File: src/rtl/mem_arbiter.sv
// Shares one memory command/response port between a fetch bus (ibus) and a load/store bus (dbus).
// Fixed priority (dbus first) by default; define MEM_ARBITER_RR_EN for round-robin arbitration.
module mem_arbiter #(
   parameter int unsigned RSP_TIMEOUT = 255
) (
   input  logic        clk,
   input  logic        rstf,
   input  logic [31:0] ibus_cmd_addr,
   input  logic        ibus_cmd_valid,
   output logic        ibus_cmd_ready,
   output logic [31:0] ibus_rsp_data,
   output logic        ibus_rsp_valid,
   input  logic [31:0] dbus_cmd_addr,
   input  logic [31:0] dbus_cmd_data,
   input  logic        dbus_cmd_we,
   input  logic [3:0]  dbus_cmd_size,
   input  logic        dbus_cmd_valid,
   output logic        dbus_cmd_ready,
   output logic [31:0] dbus_rsp_data,
   output logic        dbus_rsp_valid,
   output logic [31:0] mem_cmd_addr,
   output logic [31:0] mem_cmd_data,
   output logic        mem_cmd_we,
   output logic [3:0]  mem_cmd_size,
   output logic        mem_cmd_valid,
   input  logic        mem_cmd_ready,
   input  logic [31:0] mem_rsp_data,
   input  logic        mem_rsp_valid,
   output logic        rsp_timeout
);
   typedef enum logic [1:0] {IDLE = 2'd0, CMD = 2'd1, RSP = 2'd2} state_t;
   typedef enum logic {GNT_IBUS = 1'b0, GNT_DBUS = 1'b1} grant_t;

   localparam logic [15:0] TIMEOUT = 16'(RSP_TIMEOUT);

   state_t      state_q, state_d;
   grant_t      grant_q, grant_d;
   logic [15:0] cnt_q, cnt_d;
   grant_t      pick;

`ifdef MEM_ARBITER_RR_EN
   grant_t last_q, last_d;

   // On contention the requester that did not win last time gets the grant.
   always_comb begin
      last_d = last_q;
      if (dbus_cmd_valid && ibus_cmd_valid) begin
         pick = (last_q == GNT_DBUS) ? GNT_IBUS : GNT_DBUS;
      end else begin
         pick = dbus_cmd_valid ? GNT_DBUS : GNT_IBUS;
      end
      if (state_q == IDLE && (dbus_cmd_valid || ibus_cmd_valid)) begin
         last_d = pick;
      end
   end
`else
   always_comb begin
      pick = dbus_cmd_valid ? GNT_DBUS : GNT_IBUS;
   end
`endif

   always_comb begin
      state_d        = state_q;
      grant_d        = grant_q;
      cnt_d          = cnt_q;
      ibus_cmd_ready = 1'b0;
      ibus_rsp_data  = '0;
      ibus_rsp_valid = 1'b0;
      dbus_cmd_ready = 1'b0;
      dbus_rsp_data  = '0;
      dbus_rsp_valid = 1'b0;
      mem_cmd_addr   = '0;
      mem_cmd_data   = '0;
      mem_cmd_we     = 1'b0;
      mem_cmd_size   = '0;
      mem_cmd_valid  = 1'b0;
      rsp_timeout    = 1'b0;
      case (state_q)
         IDLE: begin
            if (dbus_cmd_valid || ibus_cmd_valid) begin
               grant_d = pick;
               state_d = CMD;
            end
         end
         CMD: begin
            mem_cmd_valid = 1'b1;
            if (grant_q == GNT_DBUS) begin
               mem_cmd_addr   = dbus_cmd_addr;
               mem_cmd_data   = dbus_cmd_data;
               mem_cmd_we     = dbus_cmd_we;
               mem_cmd_size   = dbus_cmd_size;
               dbus_cmd_ready = mem_cmd_ready;
            end else begin
               mem_cmd_addr   = ibus_cmd_addr;
               mem_cmd_size   = 4'b1111;
               ibus_cmd_ready = mem_cmd_ready;
            end
            if (mem_cmd_ready) begin
               if (grant_q == GNT_DBUS && dbus_cmd_we) begin
                  state_d = IDLE;
               end else begin
                  state_d = RSP;
                  cnt_d   = '0;
               end
            end
         end
         RSP: begin
            // Once the wait count has been reached the read is dead, even if data shows up now.
            if (cnt_q == TIMEOUT) begin
               rsp_timeout = 1'b1;
               if (grant_q == GNT_DBUS) dbus_rsp_valid = 1'b1;
               else                     ibus_rsp_valid = 1'b1;
               state_d = IDLE;
            end else if (mem_rsp_valid) begin
               if (grant_q == GNT_DBUS) begin
                  dbus_rsp_valid = 1'b1;
                  dbus_rsp_data  = mem_rsp_data;
               end else begin
                  ibus_rsp_valid = 1'b1;
                  ibus_rsp_data  = mem_rsp_data;
               end
               state_d = IDLE;
            end else begin
               cnt_d = cnt_q + 16'd1;
            end
         end
         default: state_d = IDLE;
      endcase
   end

   always_ff @(posedge clk or posedge rstf) begin
      if (rstf) begin
         state_q <= IDLE;
         grant_q <= GNT_DBUS;
         cnt_q   <= '0;
`ifdef MEM_ARBITER_RR_EN
         last_q  <= GNT_IBUS;
`endif
      end else begin
         state_q <= state_d;
         grant_q <= grant_d;
         cnt_q   <= cnt_d;
`ifdef MEM_ARBITER_RR_EN
         last_q  <= last_d;
`endif
      end
   end
endmodule

File: config.mk
export PLATFORM = asap7
export DESIGN_NAME = mem_arbiter
export DESIGN_NICKNAME = d
export VERILOG_FILES = /design/src/rtl/mem_arbiter.sv
export SDC_FILE = /design/constraint.sdc
export NUM_CORES = 1
export LEC_CHECK = 0
export BUFFER_PORTS_ARGS = -buffer_cell BUFx2_ASAP7_75t_R
export CORE_MARGIN = 1.5
export CORE_UTILIZATION = 40
export CORNER = BC
export CTS_BUF_LIST = BUFx8_ASAP7_75t_R BUFx16f_ASAP7_75t_R
export CTS_CLUSTER_SIZE = 14
export DETAILED_ROUTE_END_ITERATION = 8
export PLACE_DENSITY = 0.84
export SLEW_MARGIN = 5
export SYNTH_ARGS = -nofsm -noshare
export SYNTH_HDL_FRONTEND = slang
export SYNTH_SLANG_ARGS = --single-unit
export TNS_END_PERCENT = 30
File: constraint.sdc
# times in ps, capacitances in fF
create_clock -name clk -period 280 [get_ports clk]
set_input_delay 42 -clock clk [delete_from_list [all_inputs] [get_ports clk]]
set_output_delay 42 -clock clk [all_outputs]
set_load 5 [all_outputs]
After elaboration in Yosys (flattened, before gate mapping)
Cells that the tools add are included.
Word-level totals
  output and inout port bits: 139
  memories kept: 0
  bits in registers: 19
  word-level logic and storage cells: 63
  RAM bits: 0
  latch bits: 0
  memory bits (read-only): 0
  bits of input ports: 139
Operators by class
  bitwise operators: 0
  equal/unequal tests: 9
  multipliers: 0
  magnitude comparators: 0
  shifts and indexed selects: 0
  add/subtract/negate cells: 1
  reductions and logical operators: 7
  div/mod/pow operators: 0
  muxes and demuxes: 43
Operators with widths (number)
  two-way mux 32 bit: 12
  two-way mux 16 bit: 4
  case mux 16 bit (2 select lines): 1
  two-way mux 1 bit: 18
  adder 16 x 1 -> 16 bit (second input constant): 1
  == test 16 x 8 -> 1 bit (second input constant): 1
  two-way mux 2 bit: 5
  inequality test 2 bit (second input constant): 5
  two-way mux 4 bit: 2
  case mux 2 bit (3 select lines): 1
  AND reduction 5 bit: 1
  inequality test 3 bit (second input constant): 1
  AND reduction 3 bit: 1
  == test 2 x 1 -> 1 bit (second input constant): 1
  == test 2 bit (second input constant): 1
  logical NOT 2 bit: 1
  AND reduction 2 bit: 1
  nonzero test 2 bit: 1
  logical AND 1 bit: 1
  logical OR 1 bit: 1

Longest topological paths before layout
Gate-level depths: netlist (run 1).
  depth in word-level cells: 4
  gate-level depth with buffers: 7
  mapped depth without buffers: 6

Least setup slack after synthesis (run 1)
Ideal clock, no wire load.
  path kind: register to output
  start point: register cnt_q[0]
  end point: output port dbus_rsp_data[10]
  arrival time: 199.5 ps
  stages on the path, launching flop included: 8
  path slack: 38.5 ps
  buffers on the path: 2
  required time: 238.0 ps
  path through: DFFASRHQNx1 > OR5x1 > BUFx6f > NOR2x2 > NAND2x1 > AND3x2 > BUFx3 > AND3x1
Between the ends
  word-level cells in the longest chain between the ends: 3
RTL lines
  start: declaration: RTL line 38  | logic [15:0] cnt_q, cnt_d;
  start signal: assignment: RTL line 142  | cnt_q <= cnt_d;
  == test 16 x 8 -> 1 bit: RTL line 109  | if (cnt_q == TIMEOUT) begin
  two-way mux 32 bit: RTL line 109
  two-way mux 32 bit: RTL line 78  | case (state_q)
  end: declaration: RTL line 19  | output logic [31:0] dbus_rsp_data,
No other way between the ends.

Worst setup path after layout (run 1)
  start point: register cnt_q[5]
  end point: output port ibus_rsp_data[27]
Between the ends
  word-level cells in the longest chain between the ends: 3
RTL lines
  == test 16 x 8 -> 1 bit: RTL line 109
  two-way mux 32 bit: RTL line 109
  two-way mux 32 bit: RTL line 78
  end: declaration: RTL line 11  | output logic [31:0] ibus_rsp_data,
No other way between the ends.

==> results of run 1 <==
cell families after synthesis:
group | after synthesis | synth area share
compound gates | 76 | 0.1951
buf+inv | 55 | 0.1006
flops | 19 | 0.1890
other cells | 1 | 0.001148
simple gates | 216 | 0.5142
final cells by class:
cell class,count,area [um^2]
fill,547,31.27
multi-input combinational,292,27.29
timing repair buffer,293,21.80
sequential,19,7.203
tap,70,2.041
inverter,19,0.8456
tie,19,0.8311
clock buffer,3,0.5249
clock inverter,1,0.04374
timing repair:
item,in CTS,in global routing
resized for setup,3,2
hold buffers,0,0
pin swaps,3,22
endpoints found under the setup margin,64,72
setup buffers,0,4
gates cloned,0,0
worst max-delay path, stage by stage (launching register included):
cell         delay, ps
DFFASRHQNx1         49
OR3x4               42
NOR2x2              18
NAND2x2             10
AND3x4              33
AND3x1              21
BUFx2               19
worst paths after layout:
path	slack (ps)	cells after the start	to	from
setup reg to reg	68	6	cnt_q[11]$_DFFE_PP0P_	cnt_q[1]$_DFFE_PP0P_
max in group asynchronous	195	2	grant_q$_DFFE_PP1P_	rstf
hold reg to reg	52	2	cnt_q[9]$_DFFE_PP0P_	cnt_q[9]$_DFFE_PP0P_
min in group asynchronous	35	2	cnt_q[8]$_DFFE_PP0P_	rstf
hold / removal	24	2	grant_q$_DFFE_PP1P_	dbus_cmd_valid
setup / recovery	-1	6	ibus_rsp_data[27]	cnt_q[5]$_DFFE_PP0P_
placed cells by master, fill, tap and decap left out, drive strengths merged, types with 2 or more instances in the layout:
cell	instances
AND2	71
TIEHI	19
OR4	4
AO21	48
AND3	106
AND4	2
AND5	2
OAI21	8
NOR2	10
BUF	296
AOI21	4
OA21	11
OR3	8
DFFASRHQN	19
NAND2	6
OR5	3
OA211	2
OR2	3
INV	20
power by group:
part           switching (mW)  total (mW)  leakage [nW]  internal [mW]
combinational           0.742        1.25          37.3          0.512
clock                  0.0336      0.0830         0.473         0.0494
sequential             0.0239       0.130          1.96          0.106
registers in the layout, summed over array words and instances (netlist names):
register  flops
cnt_q        16
grant_q       1
state_q       2
synthesized netlist by cell type (2+ instances only):
library cell / number / area [um^2]
AND3x1: 104 / 9.098
AND2x2: 71 / 6.211
AO21x1: 48 / 4.199
BUFx2: 25 / 1.823
DFFASRHQNx1: 19 / 7.203
INVx1: 18 / 0.7873
OA21x2: 11 / 1.123
NOR2x1: 9 / 0.7873
OAI21x1: 8 / 0.9331
BUFx3: 7 / 0.6124
OR3x1: 7 / 0.6124
NAND2x1: 5 / 0.4374
AOI21x1: 4 / 0.4666
OR4x1: 4 / 0.4082
BUFx6f: 3 / 0.4374
OR5x1: 3 / 0.3499
AND3x2: 2 / 0.2041
AND4x1: 2 / 0.2041
OA211x2: 2 / 0.2333
OR2x2: 2 / 0.1750
through the flow:
| stage | area (um^2) | setup slack (ps) |
|---|---|---|
| 6_report | 60.58 | -1.089 |
| 2_1_floorplan | 38.90 | 38.48 |
| 3_3_place_gp | 59.37 | 31.31 |
| 5_1_grt | 60.58 | -2.097 |
| 3_5_place_dp | 59.37 | 25.82 |
| 4_1_cts | 60.20 | 2.716 |
routing by layer:
layer / up-vias / global-route usage / wire [um]
M1: 1809 / - / -
M4: 165 / 0.07110 / 287
M7: - / 0 / 0
M6: 0 / 0 / 0
M5: 0 / 0.06241 / 173
M3: 465 / 0.2061 / 699
M2: 2292 / 0.2224 / 499
==> results.py, run 1 <==
metrics = {
    "sta": {
        "setup_viol": 4,
        "finalCriticalPeriod_ps": 281.1,
        "clock_skew_ps": 1.999,
        "worst_pin_slew_ps": 133.8,
        "rsz0062_at_grt": "true",
        "slew_viol_final": 0,
        "setup_slack_ps": -1.089,
        "setup_tns_ps": -2.196,
        "whs_ps": 24.13,
        "max_slew_margin": 0.5819,
        "min_period_over_period": 1.004,
        "fmax_mhz": 3558,
        "hold_violations": 0,
    },
    "route": {
        "first_pass_iters": 4,
        "routed_via_density": 6.608,
        "vias": 4731,
        "drc": 0,
        "drtIter0Drc": 120,
        "wl_um": 1660,
        "detail-route-antenna-nets": 0,
        "wire_per_inst_um": 2.318,
    },
    "critical_path": {
        "cp_max_fo": 32,
        "crit_path_start_kind": "flop",
        "crit_arrival_ps": 239,
        "setup.worst_path.class": "reg -> out",
        "crit_required_ps": 238,
        "endpoint_kind": "output pin",
    },
    "final_layout": {
        "final_util": 0.6595,
        "diodes": 0,
        "area_growth_pct": 58.95,
        "stdcell_count": 716,
        "nets": 786,
        "drive_above_1_share": 0.6084,
    },
    "worst_hold_path": {
        "min_path_type": "in -> reg",
    },
    "synth": {
        "yosys_warnings": 1,
        "synth_area_um2": 38.11,
        "ys_ff_latch": 19,
        "synth_seq_area_share": 0.1890,
        "synth_cells": 367,
        "ys.flop_type": "DFFASRHQNx1",
        "async_flop_share": 1.000,
        "yosysUniqueCellTypes": 33,
        "postSynthAreaPerCell_um2": 0.1038,
    },
    "global_routing": {
        "grt_pass1_vias": 4171,
        "grt_overflow": 0,
        "grt_pass1_wl_um": 2383,
        "grtUsageTotal": 0.1133,
        "grt_max_degree": 73,
    },
    "placed_design": {
        "place_inst": 708,
        "port-buffer-count": 277,
        "hpwl_um": 1411,
        "gp_congestion": 0.5565,
    },
    "power": {
        "power.total_mw": 1.466,
        "p_leak_nw": 39.73,
        "irDropWorstVdd_uv": 10890,
        "powerDensity_nw_per_um2": 24200,
    },
    "cts": {
        "cts_buffers": 3,
        "htree_levels": 1,
        "clk_pin_slew_ps": 13,
        "clk_latency_ps": 35,
        "cts_tree": "built",
        "cts-root-buf": "BUFx8",
        "clockBufferDepth": 2,
        "cts_sinks": 19,
    },
    "floorplanning": {
        "initial_core_util": 0.4149,
        "row_count": 35,
        "num_io_pins": 278,
        "die_area_um2": 162.8,
        "fp.coreArea_um2": 91.85,
        "die_x_um": 12.76,
        "dieHeight_um": 12.76,
    },
    "outcome": {
        "run_status": "complete, but fails checks",
        "violations": "negative setup slack",
    },
    "job": {
        "maxCapViolCount": 0,
    },
}
No activity file was read; power rests on OpenSTA's default activity.
==> run 2: changes to the inputs <==
CORE_MARGIN = not set   (was 1.5)
GPL_TIMING_DRIVEN = 1   (was not set)
MAX_ROUTING_LAYER = M5   (was not set)
==> run 2 against run 1 <==
  * The run now ends clean
  * Combinational power is essentially flat
  * Maximum frequency grew 2.8%
  * Non-clock buffer count grew 3
  * Clock skew shrank 0.75 ps
  * Sequential cell count is the same
  * Worst setup slack gained 7.7 ps
  * Sequential share of layout area shrank 0.11 points
  * Core utilization grew 0.60 points
  * Critical endpoint is now mem_cmd_addr[8]
  * Largest cell class unchanged
==> results.py, run 2 (synthesized netlist as in run 1, its figures left out) <==
metrics = {
    "cts": {
        "clockBufferDepth": 2,
        "htree_levels": 1,
        "cts_buffers": 3,
        "clk_latency_ps": 34,
        "cts-root-buf": "BUFx8",
        "cts_tree": "built",
        "clk_pin_slew_ps": 11,
        "holdBufCountCts": 0,
        "cts_sinks": 19,
    },
    "final_layout": {
        "final_cell_mix": "275 x BUFx2, 104 x AND3x1, 71 x AND2x2",
        "top_register": "cnt_q",
        "final_common_cell": "BUFx2",
        "fill_cells": 508,
        "regArea_um2": 7.203,
        "final_util": 0.6656,
        "area_growth_pct": 60.41,
        "stdcell_count": 721,
        "diodes": 0,
        "largest_reg_flops": 16,
        "fin_area_um2": 61.13,
        "multi_input_area_um2": 27.70,
        "top_regs": "cnt_q: 16 flops, state_q: 2 flops, grant_q: 1 flops",
        "nets": 791,
        "drive_above_1_share": 0.6114,
    },
    "sta": {
        "min_period_over_period": 0.9763,
        "setup_viol": 0,
        "setup_slack_ps": 6.639,
        "rsz0062_at_grt": "false",
        "worst_pin_slew_ps": 109.4,
        "hold_violations": 0,
        "max_slew_margin": 0.6580,
        "fmax_mhz": 3658,
        "slew_viol_final": 0,
        "clock_skew_ps": 1.249,
        "finalCriticalPeriod_ps": 273.4,
    },
    "power": {
        "irDropWorstVdd_uv": 8381,
        "p_leak_nw": 40.30,
        "seq_power_share": 0.090,
        "comb_power_share": 0.854,
        "cell_internal_pwr_uw": 667.4,
        "switchingPower_uw": 801.2,
        "power.total_mw": 1.469,
        "power_frac_clock": 0.056,
        "sw_frac_of_total": 0.5456,
        "powerDensity_nw_per_um2": 24020,
    },
    "route": {
        "drc": 0,
        "detail-route-antenna-nets": 0,
        "dr_wl_m4_um": 206,
        "drtIter0Drc": 135,
        "wl_m3_um": 652,
        "wl_m2_um": 505,
        "first_pass_iters": 5,
        "wl_um": 1532,
        "vias": 4710,
        "routed_via_density": 6.533,
        "wire_per_inst_um": 2.125,
    },
    "critical_path": {
        "crit_path_start_kind": "flop",
        "crit_required_ps": 238,
        "crit_arrival_ps": 231,
        "endpoint_kind": "output pin",
        "setup.worst_path.class": "reg -> out",
        "cp_max_fo": 68,
    },
    "global_routing": {
        "grt_pass1_vias": 4142,
        "grt_overflow": 0,
        "grt_pass1_wl_um": 2191,
        "grtUsageTotal": 0.1586,
        "grt_max_degree": 69,
    },
    "placed_design": {
        "pre_cts_ws_ps": 27.12,
        "postPlaceCellArea_um2": 59.34,
        "hpwl_um": 1261,
        "gp_congestion": 0.5884,
        "port-buffer-count": 277,
        "place_inst": 709,
    },
    "floorplanning": {
        "die_x_um": 11.76,
        "fp.coreArea_um2": 91.85,
        "num_io_pins": 278,
        "initial_core_util": 0.4149,
        "die_area_um2": 138.3,
        "dieHeight_um": 11.76,
        "row_count": 35,
    },
    "worst_hold_path": {
        "min_path_type": "in -> async",
    },
    "outcome": {
        "run_status": "finished clean",
    },
    "job": {
        "maxCapViolCount": 0,
    },
}
[run 2: worst max-delay path, cell delays in order, from the launching register on]
cell         delay, ps
DFFASRHQNx1         56
INVx1               22
BUFx6f              25
AO21x1              31
AND2x2              14
BUFx2               19
[run 2: final timing paths]
kind                                       from                    end  slack (ps)  cells past startpoint
setup / recovery            grant_q$_DFFE_PP1P_        mem_cmd_addr[8]           7                      5
hold / removal                             rstf   cnt_q[3]$_DFFE_PP0P_          18                      2
setup reg to reg           cnt_q[1]$_DFFE_PP0P_  cnt_q[11]$_DFFE_PP0P_          40                      5
hold reg to reg            cnt_q[0]$_DFFE_PP0P_   cnt_q[0]$_DFFE_PP0P_          53                      2
max in group asynchronous                  rstf    grant_q$_DFFE_PP1P_         208                      3
min in group clk                 dbus_cmd_valid    grant_q$_DFFE_PP1P_          25                      2
[run 2: layer usage]
metal | vias up | part of all wire | track usage
M1 | 1823 | - | -
M2 | 2276 | 0.33 | 0.2610
M3 | 437 | 0.43 | 0.2274
M4 | 174 | 0.13 | 0.04443
M5 | 0 | 0.11 | 0.06657
M6 | 0 | 0 | -
M7 | - | 0 | -
[run 2: per-stage QoR]
step                hold slack [ps]  TNS, ps
finish                        18.01        0
global route                  19.10        0
CTS                           18.43   -19.06
detailed placement            52.12        0
global placement              51.76        0
floorplan                     44.02        0
[run 2: area by class of cell]
cell class	instances	share of cell area
Multi-Input combinational cell	294	0.4531
Clock inverter	1	0.0007155
Clock buffer	3	0.008586
Timing Repair Buffer	296	0.3589
Tie cell	19	0.01359
Sequential cell	19	0.1178
Tap cell	70	0.03339
Inverter	19	0.01383
[run 2: power by group through the flow]
stage,combinational [mW],sequential [mW],clock (mW)
3_5_place_dp,1.24,0.132,0
3_3_place_gp,1.23,0.131,0
2_1_floorplan,0.965,0.139,0
4_1_cts,1.24,0.131,0.0834
5_1_grt,1.30,0.134,0.0867
6_report,1.25,0.132,0.0828
[run 2: timing repair]
action,in CTS,in global routing
endpoints found under the setup margin,64,64
gates resized for setup,4,3
setup buffers,0,6
pin swaps,24,2
gates cloned,0,2
==> run 3: changes to the inputs <==
--- a/config.mk
+++ b/config.mk
@@ -8,3 +8,5 @@
 export BUFFER_PORTS_ARGS = -buffer_cell BUFx2_ASAP7_75t_R
-export CORE_UTILIZATION = 40
+export CELL_PAD_IN_SITES_DETAIL_PLACEMENT = 0
+export CELL_PAD_IN_SITES_GLOBAL_PLACEMENT = 1
+export CORE_UTILIZATION = 26
 export CORNER = BC
@@ -15,3 +17,3 @@
 export MAX_ROUTING_LAYER = M5
-export PLACE_DENSITY = 0.84
+export PLACE_DENSITY = 0.83
 export SLEW_MARGIN = 5
==> constraint.sdc (replaced) <==
# times in ps, capacitances in fF
create_clock -name clk -period 280 [get_ports clk]
set_input_delay 28 -clock clk [delete_from_list [all_inputs] [get_ports clk]]
set_output_delay 28 -clock clk [all_outputs]
set_load 5 [all_outputs]
==> run 3 against run 2 <==
  * Via count shrank 1.7%
  * Global-route usage shrank 5.0 points
  * Core utilization shrank 24 points
  * Cell area shrank 0.19%
  * Critical endpoint is now dbus_rsp_data[24]
  * Largest cell class unchanged
==> results.py, run 3 (synthesized netlist as in run 1, its figures left out) <==
metrics = {
    "sta": {
        "slew_viol_final": 0,
        "clock_skew_ps": 1.610,
        "fmax_mhz": 3682,
        "setup_viol": 0,
        "worst_pin_slew_ps": 120.7,
        "finalCriticalPeriod_ps": 271.6,
        "setup_slack_ps": 8.374,
        "whs_ps": 9.659,
        "hold_violations": 0,
        "max_slew_margin": 0.6227,
        "min_period_over_period": 0.9701,
        "setup_tns_ps": 0,
        "rsz0062_at_grt": "false",
    },
    "cts": {
        "cts_buffers": 3,
        "cts_tree": "built",
        "cts-root-buf": "BUFx8",
        "clk_pin_slew_ps": 12,
        "clk_latency_ps": 34,
        "clockBufferDepth": 2,
        "holdBufCountCts": 0,
        "cts_sinks": 19,
        "htree_levels": 1,
    },
    "floorplanning": {
        "dieHeight_um": 14.11,
        "num_io_pins": 278,
        "die_area_um2": 199.0,
        "die_x_um": 14.11,
        "row_count": 44,
        "initial_core_util": 0.2664,
        "fp.coreArea_um2": 143.1,
    },
    "route": {
        "drc": 0,
        "first_pass_iters": 4,
        "drtIter0Drc": 152,
        "wire_per_inst_um": 2.044,
        "wl_um": 1500,
        "vias": 4629,
        "detail-route-antenna-nets": 0,
        "routed_via_density": 6.307,
    },
    "placed_design": {
        "port-buffer-count": 277,
        "hpwl_um": 1240,
        "gp_congestion": 0.7323,
        "pre_cts_ws_ps": 34.96,
        "place_inst": 723,
    },
    "critical_path": {
        "crit_path_start_kind": "flop",
        "endpoint_kind": "output pin",
        "crit_arrival_ps": 244,
        "crit_required_ps": 252,
        "setup.worst_path.class": "reg -> out",
        "cp_max_fo": 32,
    },
    "final_layout": {
        "drive_above_1_share": 0.6068,
        "final_cell_mix": "277 x BUFx2, 104 x AND3x1, 71 x AND2x2",
        "area_growth_pct": 60.10,
        "top_regs": "cnt_q: 16 flops, state_q: 2 flops, grant_q: 1 flops",
        "final_util": 0.4265,
        "final_common_cell": "BUFx2",
        "top_register": "cnt_q",
        "stdcell_count": 734,
        "diodes": 0,
        "largest_reg_flops": 16,
        "nets": 786,
    },
    "power": {
        "p_leak_nw": 39.47,
        "irDropWorstVdd_uv": 7453,
        "powerDensity_nw_per_um2": 24000,
    },
    "global_routing": {
        "grtUsageTotal": 0.1089,
        "grt_max_degree": 68,
        "grt_pass1_vias": 4276,
        "grt_pass1_wl_um": 2159,
        "grt_overflow": 0,
    },
    "job": {
        "maxCapViolCount": 0,
    },
    "worst_hold_path": {
        "min_path_type": "in -> reg",
    },
    "outcome": {
        "run_status": "finished clean",
    },
}
run 3: stage by stage:
step                      power (mW)  instance area [um^2]
after global routing           1.518                 61.02
after global placement         1.356                 59.63
final                          1.465                 61.02
after detailed placement       1.364                 59.63
after CTS                      1.448                 60.20
after floorplan                1.104                 38.90
run 3: where the power goes:
| part | switching (mW) | internal, mW |
|---|---|---|
| clock network | 0.0336 | 0.0494 |
| logic | 0.733 | 0.515 |
| registers | 0.0272 | 0.106 |
| total | 0.794 | 0.671 |
run 3: path summary, 6_finish.rpt:
check | from | end | slack [ps] | cells past startpoint
max | cnt_q[10]$_DFFE_PP0P_ | dbus_rsp_data[24] | 8 | 6
min | dbus_cmd_valid | grant_q$_DFFE_PP1P_ | 10 | 2
max reg2reg | cnt_q[7]$_DFFE_PP0P_ | cnt_q[11]$_DFFE_PP0P_ | 46 | 5
min reg2reg | cnt_q[0]$_DFFE_PP0P_ | cnt_q[0]$_DFFE_PP0P_ | 53 | 2
max in group asynchronous | rstf | grant_q$_DFFE_PP1P_ | 209 | 2
min in group asynchronous | rstf | cnt_q[8]$_DFFE_PP0P_ | 22 | 2
run 3: per-layer routing:
metal  part of all wire  wire [um]  GRT usage  up-vias
M4                 0.13        201    0.03258      160
M5                 0.11        165    0.04984        0
M1                    -          -          -     1809
M2                 0.33        494     0.1765     2271
M6                    0          0          -        0
M7                    0          0          -        -
M3                 0.43        639     0.1535      389
run 3: worst max-delay path, stage by stage (launching register included):
cell and delay [ps]:
DFFASRHQNx1 49, AND4x1 26, AND5x2 36, NAND2x1 12, AND3x4 35, AND3x1 21, BUFx2 19
run 3: what timing repair did:
item                       CTS  global route
setup endpoints to repair   63            64
gates resized for setup      0             2
setup buffers                0             7
cloned                       0             0
run 3: area by class of cell:
type,count,area [um^2]
inverter,19,0.8456
multi-input combinational,292,27.24
clock inverter,1,0.04374
tap,88,2.566
clock buffer,3,0.5249
tie,19,0.8311
fill,771,82.04
sequential,19,7.203
timing repair buffer,293,21.77
